`src/rtl/lsu64_byteserial.sv`:
```
// Byte-serial load/store unit in front of the 64-bit data memory port.
// Loads gather one byte per cycle; sub-word stores do read-modify-write.
module lsu64_byteserial #(
   parameter int unsigned MEM_BYTES = 524288,
   parameter int          ADDR_W    = 64
) (
   input  logic              clk,
   input  logic              rst_n,
   input  logic              req_valid,
   output logic              req_ready,
   input  logic              req_we,
   input  logic [1:0]        req_size,
   input  logic              req_unsigned,
   input  logic [ADDR_W-1:0] req_addr,
   input  logic [63:0]       req_wdata,
   output logic              resp_valid,
   output logic [63:0]       resp_rdata,
   output logic              resp_err,
   output logic [2:0]        dm_rd_ctrl,
   output logic [1:0]        dm_wr_ctrl,
   output logic [ADDR_W-1:0] dm_addr,
   output logic [63:0]       dm_din,
   input  logic [63:0]       dm_dout
);

   typedef enum logic [1:0] {
      S_IDLE,
      S_RD,
      S_WR,
      S_DONE
   } state_t;

   state_t              r_state;
   state_t              w_state_nx;
   logic [ADDR_W-1:0]   r_addr;
   logic [1:0]          r_size;
   logic                r_we;
   logic                r_uns;
   logic [63:0]         r_wdata;
   logic [2:0]          r_cnt;
   logic [63:0]         r_buf;
   logic [63:0]         r_rdata;
   logic                r_err;

   logic [3:0]          w_nbytes;
   logic [ADDR_W:0]     w_end;
   logic                w_oor;
   logic [2:0]          w_rd_last;
   logic                w_wr_last;
   logic [63:0]         w_buf_nx;
   logic [63:0]         w_ld;
   logic [31:0]         w_wword;
   logic                w_unused;

   assign w_unused = ^dm_dout[63:8];

   // Sub-word stores are range-checked as the 4-byte word they rewrite.
   always_comb begin
      w_nbytes = 4'd1;
      unique case (req_size)
         2'd0: w_nbytes = req_we ? 4'd4 : 4'd1;
         2'd1: w_nbytes = req_we ? 4'd4 : 4'd2;
         2'd2: w_nbytes = 4'd4;
         2'd3: w_nbytes = 4'd8;
      endcase
   end

   assign w_end = {1'b0, req_addr} + (ADDR_W+1)'(w_nbytes);
   assign w_oor = w_end > (ADDR_W+1)'(MEM_BYTES);

   always_comb begin
      w_rd_last = 3'd0;
      unique case (r_size)
         2'd0: w_rd_last = r_we ? 3'd3 : 3'd0;
         2'd1: w_rd_last = r_we ? 3'd3 : 3'd1;
         2'd2: w_rd_last = 3'd3;
         2'd3: w_rd_last = 3'd7;
      endcase
   end

   assign w_wr_last = (r_size != 2'd3) || r_cnt[0];

   always_comb begin
      w_buf_nx = r_buf;
      w_buf_nx[{r_cnt, 3'b000} +: 8] = dm_dout[7:0];
   end

   always_comb begin
      w_ld = w_buf_nx;
      unique case (r_size)
         2'd0: w_ld = {{56{w_buf_nx[7]  & ~r_uns}}, w_buf_nx[7:0]};
         2'd1: w_ld = {{48{w_buf_nx[15] & ~r_uns}}, w_buf_nx[15:0]};
         2'd2: w_ld = {{32{w_buf_nx[31] & ~r_uns}}, w_buf_nx[31:0]};
         2'd3: w_ld = w_buf_nx;
      endcase
   end

   always_comb begin
      w_wword = r_wdata[31:0];
      unique case (r_size)
         2'd0: w_wword = {r_buf[31:8],  r_wdata[7:0]};
         2'd1: w_wword = {r_buf[31:16], r_wdata[15:0]};
         2'd2: w_wword = r_wdata[31:0];
         2'd3: w_wword = r_cnt[0] ? r_wdata[63:32] : r_wdata[31:0];
      endcase
   end

   always_ff @(posedge clk or negedge rst_n) begin
      if (!rst_n) r_state <= S_IDLE;
      else        r_state <= w_state_nx;
   end

   always_comb begin
      w_state_nx = r_state;
      dm_rd_ctrl = 3'b000;
      dm_wr_ctrl = 2'b00;
      dm_addr    = '0;
      dm_din     = '0;
      unique case (r_state)
         S_IDLE: begin
            if (req_valid) begin
               if (w_oor)
                  w_state_nx = S_DONE;
               else if (req_we && req_size[1])
                  w_state_nx = S_WR;
               else
                  w_state_nx = S_RD;
            end
         end
         S_RD: begin
            dm_rd_ctrl = 3'b010;
            dm_addr    = r_addr + ADDR_W'(r_cnt);
            if (r_cnt == w_rd_last)
               w_state_nx = r_we ? S_WR : S_DONE;
         end
         S_WR: begin
            dm_wr_ctrl = 2'b11;
            dm_addr    = r_addr + (r_cnt[0] ? ADDR_W'(4) : '0);
            dm_din     = {32'b0, w_wword};
            if (w_wr_last)
               w_state_nx = S_DONE;
         end
         S_DONE: w_state_nx = S_IDLE;
         default: w_state_nx = S_IDLE;
      endcase
   end

   always_ff @(posedge clk or negedge rst_n) begin
      if (!rst_n) begin
         r_addr  <= '0;
         r_size  <= 2'd0;
         r_we    <= 1'b0;
         r_uns   <= 1'b0;
         r_wdata <= '0;
         r_cnt   <= 3'd0;
         r_buf   <= '0;
         r_rdata <= '0;
         r_err   <= 1'b0;
      end else begin
         if (r_state == S_IDLE && req_valid) begin
            r_addr  <= req_addr;
            r_size  <= req_size;
            r_we    <= req_we;
            r_uns   <= req_unsigned;
            r_wdata <= req_wdata;
            r_cnt   <= 3'd0;
            r_buf   <= '0;
         end
         if (r_state == S_RD) begin
            r_buf <= w_buf_nx;
            r_cnt <= (r_cnt == w_rd_last) ? 3'd0 : r_cnt + 3'd1;
         end
         if (r_state == S_WR)
            r_cnt <= r_cnt + 3'd1;
         // Result registers change only on entry to DONE and hold after.
         if (w_state_nx == S_DONE && r_state != S_DONE) begin
            r_rdata <= (r_state == S_RD && !r_we) ? w_ld : '0;
            r_err   <= (r_state == S_IDLE);
         end
      end
   end

   assign req_ready  = (r_state == S_IDLE);
   assign resp_valid = (r_state == S_DONE);
   assign resp_rdata = r_rdata;
   assign resp_err   = r_err;

endmodule
```
`config.mk`:
```
export PLATFORM = asap7
export DESIGN_NAME = lsu64_byteserial
export DESIGN_NICKNAME = d
export VERILOG_FILES = /design/src/rtl/lsu64_byteserial.sv
export SDC_FILE = /design/constraint.sdc
export NUM_CORES = 1
export LEC_CHECK = 0
export CAP_MARGIN = 15
export CORE_MARGIN = 1
export CORE_UTILIZATION = 50
export CORNER = BC
export DETAILED_ROUTE_END_ITERATION = 7
export DONT_BUFFER_PORTS = 1
export PLACE_DENSITY_LB_ADDON = 0.2
export SETUP_SLACK_MARGIN = 50.0
export SYNTH_ARGS = -nofsm -noshare
export SYNTH_HDL_FRONTEND = slang
export SYNTH_SLANG_ARGS = --single-unit
export TNS_END_PERCENT = 5
```
`constraint.sdc`:
```
# times in ps, capacitances in fF
create_clock -name clk -period 840 [get_ports clk]
set_input_delay 210 -clock clk [delete_from_list [all_inputs] [get_ports clk]]
set_output_delay 210 -clock clk [all_outputs]
set_load 0.5 [all_outputs]
```
==> results_dict.tcl, run 1 <==
set metrics [dict create \
    status "finished with violations" \
    violations "slew limit" \
    cellPowerDensity_nw_per_um2 10260 \
    async_flop_share 1.000 \
    antenna_left 0 \
    pin_count 399 \
    start_kind "flop" \
    drv_slew 19 \
    ys_ff_latch 266 \
    crit_path_start "r_cnt[0]$_DFFE_PN0P_" \
    synth_top_flop_cell "DFFASRHQNx1" \
    grt_use_total 0.1179 \
    m3_usage 0.2190 \
    tightest_slew_ps 323.0 \
    avgSynthCellArea_um2 0.1293 \
    dieWidth_um 24.57 \
    r2r-end "resp_rdata[22]$_DFFE_PN0P_" \
    arrival_ps 561 \
    dieArea_um2 603.8 \
    drt-initial-drc-count 594 \
    r2r_setup_slack_ps 271 \
    netlist.top_cell.by_area "DFFASRHQNx1" \
    numCtsBuffers 16 \
    grt_start_max_net_pins 267 \
    critical_path_class "flop to output port" \
    tns_ps 0 \
    dr.pass1.iters 4 \
    worst_slack_ps 68.77 \
    vias 18690 \
    n_antenna_cell 0 \
    viasPerCell 8.122 \
    hold_end "r_buf[47]$_DFFE_PN0P_" \
    dieHeight_um 24.57 \
    yosysWarnings 1 \
    hp-class "flop to flop" \
    min_period_ps 771.2 \
    nFillCells 2739 \
    synthTopCellsByArea "DFFASRHQNx1 (40%), AO21x1 (9.2%), NOR2x1 (6.7%)" \
    clk_path_buf_depth 3 \
    cp.required_ps 630 \
    drv_cap 0 \
    nets 2326 \
    post-route-period-util 0.9181 \
    ff2ff_path_depth 10 \
    core_area_um2 504.6 \
    use_m2 0.2778 \
    preCtsSetupSlack_ps 103.8 \
    slew_headroom -0.009395 \
    root_buffer "BUFx8" \
    hold_start "r_buf[47]$_DFFE_PN0P_" \
    fmax_mhz 1297 \
    endpoint_kind "output port" \
    drc 0 \
    p_leak_uw 0.1309 \
    m4_usage 0.05589 \
    rsz0062_at_grt "false" \
    busiest_layer "M2" \
    grt_pass1_wl_um 9301 \
    final_hold_viol_count 0 \
    cts_hold_buf 0 \
    syn-cell-area_um2 254.8 \
    cts_tree "built" \
    clk_latency_ps 67 \
    ys_types 36 \
    min_path_cells 2 \
    hpwlAfterDp_um 4374 \
    wirelength_um 6197 \
    irDropWorstVdd_mv 3.347 \
    rows 83 \
    drive_above_1_share 0.1335 \
    wl_per_cell_um 2.693 \
    h-tree-depth 1 \
    worst-path-max-fanout 8 \
    clock_sinks 266 \
    setup_viol_count_final 0 \
    port_buffers 0 \
    start_util 0.5049 \
    place_congestion 0.5844 \
    finClkSkew_ps 7.009 \
    synth.top_cell.area_share 0.3958 \
    worst_r2r_startpoint "r_size[1]$_DFFE_PN0P_" \
    clk_pin_slew_ps 14 \
    first_global_vias 16500 \
    syn_inst 1971 \
    syn_to_final_growth_pct 5.357 \
    overflow 0 \
    synth-seq-area-share 0.3958 \
]
-- flip-flops by register name (all words and copies together), names as in the netlist --
name        flops
r_buf          64
r_cnt           3
r_addr         64
r_state         2
resp_rdata     64
resp_err        1
r_we            1
r_wdata        64
r_uns           1
r_size          2
-- critical path: stages, from the launching register on --
cell and delay (ps):
DFFASRHQNx1 47, BUFx3 19, OR2x2 18, MAJx2 20, NOR2x1 10, FAx1 31
OR5x1 48, OR3x1 41, OR3x1 42, OR4x1 38, OR3x1 32, OR3x1 32
OR4x1 36, OR3x1 30, XOR2x2 28, AND2x4 14
-- worst max-delay path by stage --
stage | end | slack [ps] | depth (start not counted)
after floorplan | dm_addr[63] | 139 | 18
after global placement | dm_addr[63] | 110 | 14
after detailed placement | dm_addr[63] | 104 | 14
after CTS | dm_addr[63] | 60 | 14
after global routing | dm_addr[63] | 51 | 15
final | dm_addr[63] | 69 | 15
-- power breakdown --
| group | total [uW] | internal (uW) | switching [uW] |
|---|---|---|---|
| logic | 1400 | 636 | 768 |
| clock network | 375 | 205 | 169 |
| registers | 975 | 755 | 220 |
-- stage by stage --
stage / hold WS [ps] / area, um^2 / utilization / cells / power (uW)
after floorplan: 44.25 / 267.8 / - / 2269 / 2237
after detailed placement: 45.56 / 260.4 / 0.5161 / 2263 / 2357
after global placement: 45.06 / 260.4 / 0.5161 / 2263 / 2340
after CTS: 45.83 / 267.0 / 0.5291 / 2293 / 2735
final: 46.06 / 268.4 / 0.5319 / 2301 / 2754
after global routing: 46.89 / 268.4 / 0.5319 / 2301 / 2853
-- placed cells by master, fill, tap and decap left out, drive strengths merged, types with 2 or more instances in the layout --
cell type	synthesis	layout
OAI22	9	9
NAND2	110	110
OR3	188	188
AO221	3	3
OR4	24	24
AOI21	12	12
AND5	24	24
XOR2	35	35
NOR3	3	3
XNOR2	17	17
AO21	267	267
AND4	52	52
AOI211	2	2
AO22	2	2
OR2	49	49
AND2	50	50
OAI21	133	133
DFFASRHQN	266	266
INV	153	154
TIELO	1	34
BUF	186	51
OA211	36	36
OA31	2	2
TIEHI	1	266
AO32	8	8
NAND3	4	4
OA21	38	38
NOR2	195	195
OR5	9	9
AND3	89	89
-- final cells by class --
cell class	instances	area [um^2]	area share
multi-input combinational	1364	133.6	0.4977
sequential	266	100.8	0.3757
tie	300	13.12	0.04889
inverter	153	6.707	0.02499
clock buffer	26	6.255	0.02330
tap	166	4.841	0.01803
timing repair buffer	25	3.003	0.01119
clock inverter	1	0.07290	0.0002716
-- cell usage after synthesis, types with 3 or more instances --
master	count
XNOR2x2	17
AO21x1	267
XOR2x2	35
AO221x1	3
OA21x2	38
BUFx2	173
NAND3x1	4
AO32x1	8
AND5x1	24
INVx1	153
DFFASRHQNx1	266
OR2x2	49
NOR3x1	3
NOR2x1	195
AND2x2	49
BUFx3	12
OR5x1	9
OAI21x1	133
AND3x1	89
OA211x2	36
OAI22x1	9
NAND2x1	110
AND4x1	52
OR3x1	188
OR4x1	24
AOI21x1	12
-- cells by family (layout without fill, tap and decap cells) --
family          Yosys count  after routing  share of synthesized area
simple gates            797            797                     0.2840
buf+inv                 339            205                    0.08046
other cells               2            300                  0.0003434
fa+ha+maj                 2              2                   0.001316
compound gates          513            513                     0.2053
xor+xnor                 52             52                    0.03273
flops                   266            266                     0.3958
-- per-layer routing --
layer | share of wire | routed length [um]
M7 | 0 | 0
M6 | 0 | 0
M5 | 0.044 | 271
M4 | 0.14 | 882
M3 | 0.45 | 2807
M2 | 0.36 | 2234
-- timing repair --
action,in CTS,in global routing
gates resized for setup,0,0
setup endpoints to repair,1,1
setup buffers,3,6
(Power assumes the default switching activity.)
==> run 2, diff against run 1 <==
==> constraint.sdc (replaced) <==
# times in ps, capacitances in fF
create_clock -name clk -period 840 [get_ports clk]
set_input_delay 210 -clock clk [delete_from_list [all_inputs] [get_ports clk]]
set_output_delay 210 -clock clk [all_outputs]
set_load 1 [all_outputs]
==> run 2 against run 1 <==
The flow now finishes without violations. Fmax shrank 0.32%. Routed wire length decreased by 0.21%. First-iteration DRC count down 9.6%. Non-clock buffer count decreased by 7. Final cell count is 0.26% lower. Hold slack about the same. Critical path depth is the same. Register-to-register slack improved by 16 ps. Setup slack lost 2.5 ps. Via count down 0.14%.
==> results_dict.tcl, run 2 (synthesis gave the netlist of run 1 again) <==
set metrics [dict create \
    drv_cap 0 \
    root_buffer "BUFx8" \
    grt_start_max_net_pins 267 \
    place_congestion 0.5864 \
    ff2ff_path_depth 11 \
    drv_slew 0 \
    port_buffers 0 \
    p_leak_uw 0.1302 \
    min_period_ps 773.7 \
    cp.required_ps 630 \
    nets 2319 \
    clock_sinks 266 \
    wl_per_cell_um 2.695 \
    drc 0 \
    tns_ps 0 \
    arrival_ps 564 \
    viasPerCell 8.131 \
    grt_use_total 0.1180 \
    instances_no_fill 2295 \
    worst-path-max-fanout 11 \
    slew_headroom 0.2239 \
    numCtsBuffers 16 \
    final_common_cell "AO21x1" \
    rows 83 \
    start_util 0.5049 \
    wirelength_um 6184 \
    nFillCells 2702 \
    clk_latency_ps 66 \
    critical_path_class "flop to output port" \
    final_hold_viol_count 0 \
    clk_path_buf_depth 3 \
    multi_input_area_um2 133.6 \
    rsz0062_at_grt "false" \
    p_sw_frac 0.4312 \
    irDropWorstVdd_mv 3.822 \
    antenna_left 0 \
    drive_above_1_share 0.1325 \
    dieWidth_um 24.57 \
    overflow 0 \
    seq_area_um2 100.8 \
    clkPwrFrac 0.134 \
    first_global_vias 16440 \
    cts_hold_buf 0 \
    dp_cells 2264 \
    tightest_slew_ps 248.4 \
    setup_viol_count_final 0 \
    dieArea_um2 603.8 \
    syn_to_final_growth_pct 5.293 \
    fmax_mhz 1292 \
    dr.pass1.iters 4 \
    p_seq_frac 0.355 \
    min_path_cells 2 \
    pin_count 399 \
    drt-initial-drc-count 537 \
    hp-class "flop to flop" \
    post-route-period-util 0.9211 \
    clk_pin_slew_ps 14 \
    cts_tree "built" \
    finClkSkew_ps 5.649 \
    internal_power_uw 1569 \
    layout_common_cells "AO21x1 (267), DFFASRHQNx1 (266), TIEHIx1 (266)" \
    cellPowerDensity_nw_per_um2 10290 \
    grt_pass1_wl_um 9315 \
    dieHeight_um 24.57 \
    vias 18660 \
    p_comb_frac 0.511 \
    core_area_um2 504.6 \
    endpoint_kind "output port" \
    start_kind "flop" \
    h-tree-depth 1 \
    n_antenna_cell 0 \
    power_switching_uw 1190 \
    status "complete, no violations" \
    hpwlAfterDp_um 4381 \
]
## run 2: changes by cell type in the layout (fill, tap and decap cells not counted), sizes merged
cell | previous run | this run
INV | 154 | 159
CKINVDC | 0 | 3
BUF | 51 | 37
## run 2: per-layer routing
layer / routed length [um] / track usage / share of wire / vias up
M3: 2813 / 0.2202 / 0.45 / 1444
M6: 0 / 0 / 0 / 0
M4: 873 / 0.05449 / 0.14 / 266
M5: 296 / 0.03349 / 0.048 / 2
M1: - / - / - / 6697
M7: 0 / 0 / 0 / -
M2: 2201 / 0.2758 / 0.36 / 10250
## run 2: layout make-up
cell class,instances,area share
Clock buffer,19,0.02000
Clock inverter,9,0.005544
Inverter,153,0.02506
Multi-Input combinational cell,1364,0.4981
Sequential cell,266,0.3759
Tap cell,166,0.01804
Tie cell,300,0.04892
Timing Repair Buffer,18,0.008479
## run 2: path summary, 6_finish.rpt
kind / slack, ps / end / from
max: 66 / dm_addr[63] / r_cnt[0]$_DFFE_PN0P_
min: 46 / resp_rdata[47]$_DFFE_PN0P_ / resp_rdata[47]$_DFFE_PN0P_
max reg2reg: 288 / resp_rdata[25]$_DFFE_PN0P_ / r_size[1]$_DFFE_PN0P_
min reg2reg: 46 / resp_rdata[47]$_DFFE_PN0P_ / resp_rdata[47]$_DFFE_PN0P_
max in group asynchronous: 570 / r_addr[32]$_DFFE_PN0P_ / rst_n
min in group asynchronous: 127 / r_wdata[25]$_DFFE_PN0P_ / rst_n
## run 2: power by group through the flow
stage	sequential, uW	clock, uW	combinational [uW]
2_1_floorplan	938	0	1320
3_3_place_gp	984	0	1380
3_5_place_dp	988	0	1400
6_report	979	370	1410
4_1_cts	979	373	1400
5_1_grt	993	388	1480
## run 2: critical path: stages, from the launching register on
cell         delay, ps
DFFASRHQNx1         48
BUFx3               26
OR2x2               23
MAJx2               21
NOR2x1              10
FAx1                31
OR5x1               49
OR3x2               38
OR3x2               36
OR4x1               35
OR3x1               31
OR3x1               31
OR4x1               36
OR3x1               29
XOR2x2              28
AND2x4              14
## run 2: timing repair
action / 4_1_cts / 5_1_grt
setup buffers: 0 / 1
endpoints found under the hold margin: 0 / 0
setup endpoints to repair: 0 / 1
resized for setup: 0 / 3
## run 2: through the flow
step / hold WS, ps / utilization / power, uW / area (um^2) / worst slack (ps)
final: 46.04 / 0.5316 / 2759 / 268.3 / 66.29
after global routing: 47.38 / 0.5316 / 2861 / 268.3 / 52.15
after CTS: 45.70 / 0.5298 / 2753 / 267.4 / 50.30
after detailed placement: 45.56 / 0.5163 / 2383 / 260.5 / 123.6
after global placement: 45.03 / 0.5163 / 2369 / 260.5 / 127.1
after floorplan: 44.25 / - / 2261 / 267.8 / 138.3
==> run 3, diff against run 2 <==
- CTS_BUF_LIST: not set -> BUFx8_ASAP7_75t_R
==> run 3 against run 2 <==
Global-route usage grew 0.18 points. Die area is the same. Setup slack gained 2.4 ps. Clock-buffer cell count grew 25. Power grew 2.1%. Final cell count grew 1.4%. Sequential power is essentially flat. Hold slack gained 0.18 ps. Critical path depth is the same. Critical path type unchanged. Critical endpoint unchanged. Largest power group unchanged.
==> results_dict.tcl, run 3 (synthesis gave the netlist of run 1 again) <==
set metrics [dict create \
    status "complete, no violations" \
    dieWidth_um 24.57 \
    port_buffers 0 \
    finClkSkew_ps 4.661 \
    clkPwrFrac 0.151 \
    overflow 0 \
    arrival_ps 561 \
    m4_usage 0.05837 \
    antenna_left 0 \
    grt_pass1_wl_um 9395 \
    first_global_vias 16640 \
    busiest_layer "M2" \
    power_switching_uw 1190 \
    dr.pass1.iters 4 \
    cp.required_ps 630 \
    grt_use_total 0.1198 \
    drt-initial-drc-count 532 \
    start_kind "flop" \
    dieHeight_um 24.57 \
    syn_to_final_growth_pct 5.998 \
    tns_ps 0 \
    root_buffer "BUFx8" \
    r2r_setup_slack_ps 292 \
    min_period_ps 771.3 \
    power_uw 2816 \
    clk_path_buf_depth 3 \
    final_hold_viol_count 0 \
    holdWs_ps 46.22 \
    use_m2 0.2774 \
    pin_count 399 \
    p_leak_uw 0.1314 \
    vias 18810 \
    final_common_cell "AO21x1" \
    n_antenna_cell 0 \
    clock_sinks 266 \
    cts_tree "built" \
    p_comb_frac 0.501 \
    nets 2337 \
    grt_start_max_net_pins 267 \
    hp-class "flop to flop" \
    core_area_um2 504.6 \
    post-route-period-util 0.9182 \
    hpwlAfterDp_um 4381 \
    layout_common_cells "AO21x1 (267), DFFASRHQNx1 (266), TIEHIx1 (266)" \
    tightest_slew_ps 242.8 \
    clk_pin_slew_ps 12 \
    wirelength_um 6248 \
    viasPerCell 8.079 \
    setup_viol_count_final 0 \
    drv_slew 0 \
    dieArea_um2 603.8 \
    place_congestion 0.5864 \
    slew_headroom 0.2412 \
    worst-path-max-fanout 11 \
    p_sw_frac 0.4224 \
    start_util 0.5049 \
    drv_cap 0 \
    rows 83 \
    rsz0062_at_grt "false" \
    cellPowerDensity_nw_per_um2 10430 \
    h-tree-depth 2 \
    critical_path_class "flop to output port" \
    internal_power_uw 1627 \
    wl_per_cell_um 2.684 \
    fmax_mhz 1296 \
    p_seq_frac 0.348 \
    drc 0 \
    irDropWorstVdd_mv 3.343 \
    clk_latency_ps 64 \
    m3_usage 0.2192 \
    drive_above_1_share 0.1420 \
    numCtsBuffers 34 \
    endpoint_kind "output port" \
]
## run 3: cell count changes in the layout (fill, tap and decap cells not counted)
| cell | delta |
|---|---|
| BUFx16f | -14 |
| BUFx8 | +39 |
| CKINVDCx5p33 | -2 |
| CKINVDCx6p67 | -1 |
| INVx1 | +8 |
| INVx2 | +5 |
| INVx4 | -1 |
| INVx5 | -1 |
## run 3: per-layer routing
metal  wire length, um  up-vias
M1                   -     6748
M2                2221    10310
M3                2800     1461
M4                 906      288
M5                 318        4
M6                   1        0
M7                   0        -
## run 3: final timing paths
check	start	to	depth (start not counted)
max in group asynchronous	rst_n	r_addr[32]$_DFFE_PN0P_	1
hold / removal	resp_rdata[47]$_DFFE_PN0P_	resp_rdata[47]$_DFFE_PN0P_	2
setup / recovery	r_cnt[0]$_DFFE_PN0P_	dm_addr[63]	15
setup reg to reg	r_size[1]$_DFFE_PN0P_	resp_rdata[25]$_DFFE_PN0P_	11
min in group asynchronous	rst_n	resp_rdata[22]$_DFFE_PN0P_	0
hold reg to reg	resp_rdata[47]$_DFFE_PN0P_	resp_rdata[47]$_DFFE_PN0P_	2
## run 3: repair_timing
item / in CTS / in global routing
hold buffers: 0 / 0
resized for setup: 0 / 3
setup buffers: 0 / 1
setup endpoints to repair: 0 / 1
## run 3: critical path: stages (launching register included)
cell	delay, ps
DFFASRHQNx1	48
BUFx3	26
OR2x2	23
MAJx2	21
NOR2x1	10
FAx1	31
OR5x1	49
OR3x2	38
OR3x2	36
OR4x1	35
OR3x1	31
OR3x1	31
OR4x1	36
OR3x1	29
XOR2x2	28
AND2x4	14
## run 3: power by group through the flow
stage / sequential, uW / clock (uW) / combinational (uW)
after floorplan: 938 / 0 / 1320
after global placement: 984 / 0 / 1380
final: 981 / 424 / 1410
after global routing: 995 / 446 / 1480
after CTS: 980 / 429 / 1400
after detailed placement: 988 / 0 / 1400
## run 3: area by class of cell
type / count / area (um^2)
multi-input combinational: 1364 / 133.6
tie: 300 / 13.12
tap: 166 / 4.841
clock buffer: 44 / 7.698
clock inverter: 17 / 0.9477
fill: 2734 / 234.6
sequential: 266 / 100.8
inverter: 153 / 6.721
timing repair buffer: 18 / 2.274
## run 3: per-stage QoR
step	area (um^2)	utilization	setup WS, ps	cells
after floorplan	267.8	-	138.3	2269
after global placement	260.5	0.5163	127.1	2264
after detailed placement	260.5	0.5163	123.6	2264
after CTS	269.2	0.5334	51.85	2325
after global routing	270.1	0.5351	52.38	2328
final	270.1	0.5351	68.68	2328
